===== src/rtl/mult_err_monitor_pkg.sv =====
// Shared types for the multiplier error monitor.
// Operand width default and FSM state encodings.
package mult_err_monitor_pkg;

  localparam int OP_W_DEF = 8;
  localparam int P_W_DEF  = 2 * OP_W_DEF;

  typedef enum logic [1:0] {
    IDLE  = 2'd0,
    RUN   = 2'd1,
    DRAIN = 2'd2,
    DONE  = 2'd3
  } state_t;

endpackage


===== src/rtl/mult_err_monitor_if.sv =====
// Sample stream (a, b, y) with valid/ready handshake.
// master drives valid/a/b/y; slave drives ready.
interface mult_err_monitor_if
  import mult_err_monitor_pkg::*;
#(
  parameter int OP_W = OP_W_DEF
) ();

  logic              in_valid;
  logic              in_ready;
  logic [OP_W-1:0]   in_a;
  logic [OP_W-1:0]   in_b;
  logic [2*OP_W-1:0] in_y;

  modport master (
    output in_valid, in_a, in_b, in_y,
    input  in_ready
  );

  modport slave (
    input  in_valid, in_a, in_b, in_y,
    output in_ready
  );

endinterface


===== src/rtl/mult_err_monitor_exact_mult_ref.sv =====
// exact_mult_ref: combinational unsigned OP_W x OP_W multiplier.
// Ports: a, b (OP_W) in; p (2*OP_W) out.
module exact_mult_ref
  import mult_err_monitor_pkg::*;
#(
  parameter int OP_W = OP_W_DEF
) (
  input  logic [OP_W-1:0]   a,
  input  logic [OP_W-1:0]   b,
  output logic [2*OP_W-1:0] p
);

  logic [2*OP_W-1:0] a_x;
  logic [2*OP_W-1:0] b_x;

  assign a_x = {{OP_W{1'b0}}, a};
  assign b_x = {{OP_W{1'b0}}, b};
  assign p   = a_x * b_x;

endmodule


===== src/rtl/mult_err_monitor.sv =====
// Streaming checker: recomputes a*b, accumulates sample/error counts,
// ED sum (saturating) and, with ERR_MAX_TRACK_EN defined, max ED.
// Ports: clk, rst_n, start, bus (slave: in_valid/in_ready/in_a/in_b/in_y),
// busy, done, sample_cnt, err_cnt, ed_sum, ed_max.
module mult_err_monitor
  import mult_err_monitor_pkg::*;
#(
  parameter int OP_W      = OP_W_DEF,
  parameter int N_SAMPLES = 65536,
  parameter int CNT_W     = 17,
  parameter int ACC_W     = 40
) (
  input  logic               clk,
  input  logic               rst_n,
  input  logic               start,
  mult_err_monitor_if.slave  bus,
  output logic               busy,
  output logic               done,
  output logic [CNT_W-1:0]   sample_cnt,
  output logic [CNT_W-1:0]   err_cnt,
  output logic [ACC_W-1:0]   ed_sum,
  output logic [2*OP_W-1:0]  ed_max
);

  localparam int P_W = 2 * OP_W;
  localparam logic [CNT_W-1:0] N_LAST = CNT_W'(N_SAMPLES - 1);

  state_t           state;
  logic [CNT_W-1:0] acc_cnt;
  logic             drain_cnt;
  logic             ready_q;
  logic             accept;
  logic             start_ok;

  logic             s1_v;
  logic [OP_W-1:0]  s1_a;
  logic [OP_W-1:0]  s1_b;
  logic [P_W-1:0]   s1_y;
  logic             s2_v;
  logic [P_W-1:0]   s2_ed;
  logic             s2_err;

  logic [P_W-1:0]   exact;
  logic [P_W-1:0]   ed_c;
  logic [ACC_W:0]   sum_c;

  assign bus.in_ready = ready_q;
  assign accept   = bus.in_valid & ready_q;
  assign start_ok = start & ((state == IDLE) | (state == DONE));

  always_ff @(posedge clk or negedge rst_n) begin
    if (!rst_n) begin
      state     <= IDLE;
      acc_cnt   <= '0;
      drain_cnt <= 1'b0;
      ready_q   <= 1'b0;
      busy      <= 1'b0;
      done      <= 1'b0;
    end else begin
      case (state)
        IDLE, DONE: begin
          if (start) begin
            state   <= RUN;
            acc_cnt <= '0;
            ready_q <= 1'b1;
            busy    <= 1'b1;
            done    <= 1'b0;
          end
        end
        RUN: begin
          if (accept) begin
            acc_cnt <= acc_cnt + CNT_W'(1);
            if (acc_cnt == N_LAST) begin
              ready_q   <= 1'b0;
              drain_cnt <= 1'b0;
              state     <= DRAIN;
            end
          end
        end
        DRAIN: begin
          // two cycles lets the last sample clear S1 and S2
          if (drain_cnt) begin
            state <= DONE;
            busy  <= 1'b0;
            done  <= 1'b1;
          end else begin
            drain_cnt <= 1'b1;
          end
        end
        default: state <= IDLE;
      endcase
    end
  end

  exact_mult_ref #(.OP_W(OP_W)) u_ref (
    .a (s1_a),
    .b (s1_b),
    .p (exact)
  );

  assign ed_c  = (exact >= s1_y) ? (exact - s1_y) : (s1_y - exact);
  assign sum_c = {1'b0, ed_sum} + (ACC_W+1)'(s2_ed);

  always_ff @(posedge clk or negedge rst_n) begin
    if (!rst_n) begin
      s1_v       <= 1'b0;
      s1_a       <= '0;
      s1_b       <= '0;
      s1_y       <= '0;
      s2_v       <= 1'b0;
      s2_ed      <= '0;
      s2_err     <= 1'b0;
      sample_cnt <= '0;
      err_cnt    <= '0;
      ed_sum     <= '0;
    end else if (start_ok) begin
      s1_v       <= 1'b0;
      s2_v       <= 1'b0;
      sample_cnt <= '0;
      err_cnt    <= '0;
      ed_sum     <= '0;
    end else begin
      s1_v <= accept;
      if (accept) begin
        s1_a <= bus.in_a;
        s1_b <= bus.in_b;
        s1_y <= bus.in_y;
      end
      s2_v <= s1_v;
      if (s1_v) begin
        s2_ed  <= ed_c;
        s2_err <= |ed_c;
      end
      if (s2_v) begin
        sample_cnt <= sample_cnt + CNT_W'(1);
        err_cnt    <= err_cnt + CNT_W'(s2_err);
        // sticky clamp once the carry out is seen
        ed_sum     <= sum_c[ACC_W] ? '1 : sum_c[ACC_W-1:0];
      end
    end
  end

`ifdef ERR_MAX_TRACK_EN
  always_ff @(posedge clk or negedge rst_n) begin
    if (!rst_n) begin
      ed_max <= '0;
    end else if (start_ok) begin
      ed_max <= '0;
    end else if (s2_v && (s2_ed > ed_max)) begin
      ed_max <= s2_ed;
    end
  end
`else
  assign ed_max = '0;
`endif

endmodule


===== src/flat_wrapper.sv =====
// flat-port wrapper written by rule: the top's interface ports become plain ports
module mult_err_monitor_flat import mult_err_monitor_pkg::*;
#(
  parameter int OP_W      = OP_W_DEF,
  parameter int N_SAMPLES = 65536,
  parameter int CNT_W     = 17,
  parameter int ACC_W     = 40
)
  (clk, rst_n, start, busy, done, sample_cnt, err_cnt, ed_sum, ed_max, bus_in_valid, bus_in_a, bus_in_b, bus_in_y, bus_in_ready);
  mult_err_monitor_if #(.OP_W(OP_W)) bus_i ();
  input  logic clk;
  input  logic rst_n;
  input  logic start;
  output logic busy;
  output logic done;
  output logic [CNT_W-1:0] sample_cnt;
  output logic [CNT_W-1:0] err_cnt;
  output logic [ACC_W-1:0] ed_sum;
  output logic [2*OP_W-1:0] ed_max;
  input wire logic [$bits(bus_i.in_valid)-1:0] bus_in_valid;
  input wire logic [$bits(bus_i.in_a)-1:0] bus_in_a;
  input wire logic [$bits(bus_i.in_b)-1:0] bus_in_b;
  input wire logic [$bits(bus_i.in_y)-1:0] bus_in_y;
  output wire logic [$bits(bus_i.in_ready)-1:0] bus_in_ready;
  assign bus_i.in_valid = bus_in_valid;
  assign bus_i.in_a = bus_in_a;
  assign bus_i.in_b = bus_in_b;
  assign bus_i.in_y = bus_in_y;
  assign bus_in_ready = bus_i.in_ready;
  mult_err_monitor #(.OP_W(OP_W), .N_SAMPLES(N_SAMPLES), .CNT_W(CNT_W), .ACC_W(ACC_W)) u_core (.clk(clk), .rst_n(rst_n), .start(start), .bus(bus_i), .busy(busy), .done(done), .sample_cnt(sample_cnt), .err_cnt(err_cnt), .ed_sum(ed_sum), .ed_max(ed_max));
endmodule

===== config.mk =====
export PLATFORM = ihp-sg13g2
export DESIGN_NAME = mult_err_monitor_flat
export DESIGN_NICKNAME = d
export VERILOG_FILES = /design/src/rtl/mult_err_monitor_pkg.sv /design/src/rtl/mult_err_monitor_if.sv /design/src/rtl/mult_err_monitor_exact_mult_ref.sv /design/src/rtl/mult_err_monitor.sv /design/src/flat_wrapper.sv
export SDC_FILE = /design/constraint.sdc
export NUM_CORES = 1
export LEC_CHECK = 0
export CAP_MARGIN = 10
export CORE_MARGIN = 30
export CORE_UTILIZATION = 60
export CTS_CLUSTER_DIAMETER = 80
export DETAILED_ROUTE_END_ITERATION = 12
export DONT_BUFFER_PORTS = 1
export PLACE_DENSITY_LB_ADDON = 0.2
export REMOVE_ABC_BUFFERS = 1
export SYNTH_ARGS = -nofsm -noshare
export SYNTH_HDL_FRONTEND = slang
export SYNTH_HIERARCHICAL = 1
export SYNTH_SLANG_ARGS = --single-unit
export TNS_END_PERCENT = 5

===== constraint.sdc =====
create_clock -name clk -period 5.05 [get_ports clk]
set_clock_uncertainty 0.2 [all_clocks]
set_input_delay 0 -clock clk [delete_from_list [all_inputs] [get_ports clk]]
set_output_delay 0 -clock clk [all_outputs]
set_load 0.02 [all_outputs]

== Word level (Yosys, flattened, before mapping) ==
Index checks and enable logic that the tools add are counted.
Word-level totals
  register bits: 148
  output and inout port bits: 93
  logic and storage cells: 78
  bits of input ports: 36
Operators by class
  equal/unequal tests: 8
  mux-type cells: 28
  $mul: 1
  reductions and logical operators: 14
  bitwise gates (word level): 4
  $lt $le $gt $ge: 1
  add/subtract/negate cells: 6
Operators with widths (number)
  two-way mux 40 bit: 3
  two-way mux 17 bit: 6
  adder 40 x 16 -> 41 bit: 1
  adder 17 x 1 -> 17 bit (second input constant): 2
  case mux 17 bit (2 select lines): 1
  subtractor 16 bit: 2
  adder 17 x 1 -> 17 bit: 1
  == test 17 x 16 -> 1 bit (second input constant): 1
  greater-or-equal comparator 16 bit: 1
  multiplier 8 x 8 -> 16 bit: 1
  two-way mux 16 bit: 1
  OR reduction 16 bit: 1
  AND reduction 3 bit: 3
  two-way mux 1 bit: 8
  two-way mux 2 bit: 4
  case mux 1 bit (2 select lines): 4
  AND reduction 4 bit: 2
  nonzero test 2 bit: 4
  != test 2 x 1 -> 1 bit (second input constant): 3
  case mux 2 bit (3 select lines): 1
  == test 2 bit (second input constant): 2
  AND reduction 2 bit: 2
  bitwise AND 1 bit: 2
  == test 2 x 1 -> 1 bit (second input constant): 1
  5 further kinds: 5

== Depth between registers and ports, before layout ==
  word-level depth: 5
  gate-level depth with buffers: 33
  depth with buffers taken out: 26

== Modules after synthesis ==
Netlist, hierarchy kept.
Modules (own cells, without submodules)
  mult_err_monitor: seq. area each 7250.3 µm², times used 1, area each 16915.4 µm², cells an instance 1156
  exact_mult_ref: seq. area each 0.0 µm², times used 1, area each 5222.9 µm², cells an instance 498

== Worst setup path after synthesis ==
No wires, ideal clock.
  path kind: reg-to-reg
  from: reg u_core.s1_a[2]
  to: reg u_core.s2_ed[15]
  required time: 4.733 ns
  clock period less this slack: 4.229 ns
  setup time: 0.117 ns
  path buffers: 5
  path slack: 0.821 ns
  cell stages (with the launch flop): 32
  arrival time: 3.912 ns
  cell sequence: dfrbpq_1 buf_16 buf_16 a22oi_1 o21ai_1 xor2_1 nand3b_1 nand4_1 nand4_1 mux2_1 a22oi_1 a221oi_1 nor4_2 nand2_1 a21o_1 a221oi_1 xnor2_1 buf_1 nor2b_1 nor2_1 nand2_1 nor4_1 a221oi_1 o21ai_1 buf_2 and2_1 buf_4 mux2_1 a21o_1 nand3_1 a221oi_1 a21o_1
On the way
  longest elaborated chain between the ends: 3
  elaborated cells between the ends (all ways): 5
  those cells by class: add/sub: 2; mul: 1; order compare: 1; mux: 1
Ends and longest elaborated chain
  start: declaration: line mult_err_monitor.sv:36  | logic [OP_W-1:0] s1_a;
  start signal: assignment: line mult_err_monitor.sv:125  | s1_a <= bus.in_a;
  multiplier 8 x 8 -> 16 bit *: line mult_err_monitor_exact_mult_ref.sv:18  | assign p = a_x * b_x;
  net u_core.exact[11]: line mult_err_monitor.sv:43  | logic [P_W-1:0] exact;
  subtractor 16 bit / greater-or-equal comparator 16 bit (equally long branches): line mult_err_monitor.sv:101  | assign ed_c = (exact >= s1_y) ? (exact - s1_y) : (s1_y - exact);
  two-way mux 16 bit *: line mult_err_monitor.sv:101
  end signal: assignment: line mult_err_monitor.sv:111  | s2_ed <= '0;
  end signal: assignment: line mult_err_monitor.sv:131  | s2_ed <= ed_c;
  end: declaration: line mult_err_monitor.sv:40  | logic [P_W-1:0] s2_ed;
Mark *: on every way through the listed nets, which the timed path passes. The rest lies on a longest branch.
A chain may end at the register's enable or synchronous reset.

== Worst setup path in the final report ==
  from: reg u_core.s1_a[0]
  to: reg u_core.s2_ed[10]
On the way
  longest elaborated chain between the ends: 3
  elaborated cells between the ends (all ways): 5
  those cells by class: add/sub: 2; mul: 1; order compare: 1; mux: 1
Ends and longest elaborated chain (line)
  multiplier 8 x 8 -> 16 bit: mult_err_monitor_exact_mult_ref.sv:18
  net u_core.exact[12]: mult_err_monitor.sv:43
  greater-or-equal comparator 16 bit: mult_err_monitor.sv:101
  two-way mux 16 bit: mult_err_monitor.sv:101
The timed path passes the listed nets, and every way through them passes these cells.

==> impl_metrics.tcl <==
set metrics [dict create \
    htree_levels 5 \
    slew_violations 0 \
    wirelength_mm 45.9 \
    placedCellCount 1623 \
    port_buffers 0 \
    antenna_left 0 \
    min_period_ns 4.62 \
    fin_nets 1830 \
    synth_cells 1654 \
    yosysMostFrequentCell "nand2_1" \
    fin_cells 1804 \
    synth.ff_latch_count 148 \
    crit_type "reg -> reg" \
    yosys-top-cells-count "nand2_1, o21ai_1, nor2_1" \
    avgRoutedWirePerCell_um 25.5 \
    grt_max_degree 149 \
    drc 0 \
    clock_tree.root_cell "buf_8" \
    first_iter_violations 939 \
    die_y_um 252 \
    ff2ff_setup_slack_ns 0.43 \
    synth.top_cell.area_share_pct 32.8 \
    finalSetupTns_ns 0 \
    yosys_warnings 5 \
    clock-sinks 148 \
    ys_seq_area_share_pct 32.8 \
    grt_pass1_wl_mm 70.9 \
    cts_tree "built" \
    fmax_mhz 216 \
    coreArea_um2 36200 \
    cp_slowest_stage_delay_ns 0.24 \
    start_util_pct 61.2 \
    area_delta_synth_final_pct 11.2 \
    ys_types 40 \
    num_antenna_cells 0 \
    nWellTaps 0 \
    outcome "finished, violations left" \
    firstDrtPassIters 5 \
    hpwl_mm 33.4 \
    gp_congestion 0.538 \
    max_slew.worst_pin.slew_ns 0.506 \
    syn_area_um2 22100 \
    num_io_pins 129 \
    vias 11800 \
    start_kind "flip-flop" \
    yosysTopAreaCell "dfrbpq_1" \
    cpMostUsedCell "o21ai_1" \
    drt-vias-per-instance 6.54 \
    drv_cap 0 \
    cp-end-kind "flip-flop" \
    max_slew_margin_pct 79.8 \
    ys.flop_type "dfrbpq_1" \
    ctsLongestPathBuffers 3 \
    synth_area_leaders "dfrbpq_1, o21ai_1, xnor2_1" \
    fanout_violations 1 \
    die_w_um 252 \
    cp.required_ns 5.08 \
    metal2_usage_pct 23.4 \
    hold_viol 0 \
    leakagePower_nw 881 \
    violations "max-fanout violations" \
    dieArea_um2 63500 \
    crit_slowest_cell "o21ai_1" \
    busiest_layer "Metal2" \
    ir_drop_v 0.00719 \
    setup_viol 0 \
    syn_avg_cell_area_um2 13.4 \
    power_density_nw_per_um2 120 \
    grt.total_usage_pct 9.04 \
    gr-usage-metal3_pct 13.7 \
    rsz0062_at_grt "no" \
    grtUsagemetal4_pct 0.0870 \
    grt_pass1_vias 10900 \
    path_clk_slew_ns 0.03 \
    fp-row-count 50 \
    clock_latency_ns 0.37 \
    overflow 0 \
    numCtsBuffers 49 \
    cp.arrival_ns 4.66 \
    min_path_type "in -> reg" \
    cp_max_fo 8 \
    drive_above_1_share_pct 4.66 \
    antenna_found_initial 0 \
    period_share_pct 91.6 \
]
==> cells by family after synthesis <==
kind of cell	synth area share (%)
other	0.0328
and+or+nand+nor	27.6
AOI/OAI and AO/OA	17.5
DFF	32.8
xor gates and xnor gates	10.0
buffers and inverters	8.04
muxes	4.11
==> worst max-delay path, delay by kind of cell (launching register included) <==
family | cells | cell delay, ns
buffers and inverters | 3 | 0.48
multiplexers | 1 | 0.20
flip-flops | 1 | 0.23
XOR/XNOR | 2 | 0.27
AO/OA/AOI/OAI | 15 | 1.93
AND/OR/NAND/NOR | 7 | 1.17
==> registers in the layout, indices dropped and copies added, names as in the netlist <==
| name | count |
|---|---|
| u_core/drain_cnt | 1 |
| u_core/sample_cnt | 17 |
| u_core/s1_v | 1 |
| u_core/ed_sum | 40 |
| u_core/state | 2 |
| u_core/err_cnt | 17 |
| u_core/bus.in_ready | 1 |
| u_core/busy | 1 |
| u_core/done | 1 |
| u_core/s2_err | 1 |
| u_core/s1_y | 16 |
| u_core/s1_b | 8 |
| u_core/s2_v | 1 |
| u_core/acc_cnt | 17 |
| u_core/s1_a | 8 |
| u_core/s2_ed | 16 |
==> through the flow <==
stage | worst slack [ns] | instance area (µm²) | util [%] | hold WS [ns] | total power, mW
final | 0.426 | 24600 | 68.0 | 0.0333 | 2.94
after global placement | 0.427 | 21500 | 59.4 | -0.100 | 1.53
after detailed placement | 0.173 | 21500 | 59.4 | -0.0956 | 1.53
after global routing | 0.0110 | 24600 | 68.0 | 0.0172 | 3.02
after floorplan | 0.527 | 20800 | - | -0.104 | 1.53
after CTS | 0.138 | 24200 | 66.9 | 0.0239 | 2.96
==> what timing repair did <==
action | CTS | global route
gates resized for setup | 0 | 9
setup endpoints to repair | 0 | 12
setup buffers | 0 | 25
endpoints found under the hold margin | 241 | 0
hold buffers | 70 | 0
==> per-layer routing <==
| metal | wire, µm | vias up |
|---|---|---|
| Metal1 | - | 6017 |
| Metal2 | 24100 | 5416 |
| Metal3 | 19600 | 363 |
| Metal4 | 2160 | 0 |
| Metal5 | 0 | - |
==> cell type report <==
cell class | instances | area [µm²]
sequential | 148 | 7250
fill | 1798 | 11600
clock buffer | 49 | 1500
clock inverter | 12 | 65.3
multi-input combinational | 1301 | 13100
inverter | 63 | 343
timing repair buffer | 215 | 2220
tie | 16 | 116
==> layout by cell type, fill, tap and decap left out, types with 41 or more instances in the layout <==
cell / netlist / final
nand3_1: 68 / 68
dlygate4sd3_1: 0 / 70
a21oi_1: 121 / 121
nor2b_1: 42 / 42
nor2_1: 153 / 152
o21ai_1: 184 / 184
dfrbpq_1: 148 / 148
buf_1: 92 / 131
mux2_1: 48 / 48
inv_1: 63 / 75
xnor2_1: 99 / 99
nand4_1: 41 / 41
nand2_1: 186 / 185
xor2_1: 54 / 54
and2_1: 53 / 52
==> report_power, final <==
part	internal [mW]	total, mW	switching [mW]
clock network	0.946	1.39	0.444
registers	1.51	1.51	0
logic	0.0175	0.0438	0.0260
total	2.47	2.94	0.470
==> worst paths after layout <==
check	end	cells after the start	from
max	u_core/s2_ed[10]$_DFFE_PN0P_	28	u_core/s1_a[0]$_DFFE_PN0P_
min	u_core/busy$_DFFE_PN0P_	3	start
max reg2reg	u_core/s2_ed[10]$_DFFE_PN0P_	28	u_core/s1_a[0]$_DFFE_PN0P_
min reg2reg	u_core/s2_ed[9]$_DFFE_PN0P_	2	u_core/s2_ed[9]$_DFFE_PN0P_
max in group asynchronous	u_core/ed_sum[16]$_DFFE_PN0P_	5	rst_n
min in group asynchronous	u_core/s2_err$_DFFE_PN0P_	2	rst_n
Note: power is estimated with default switching activity, not from simulation.
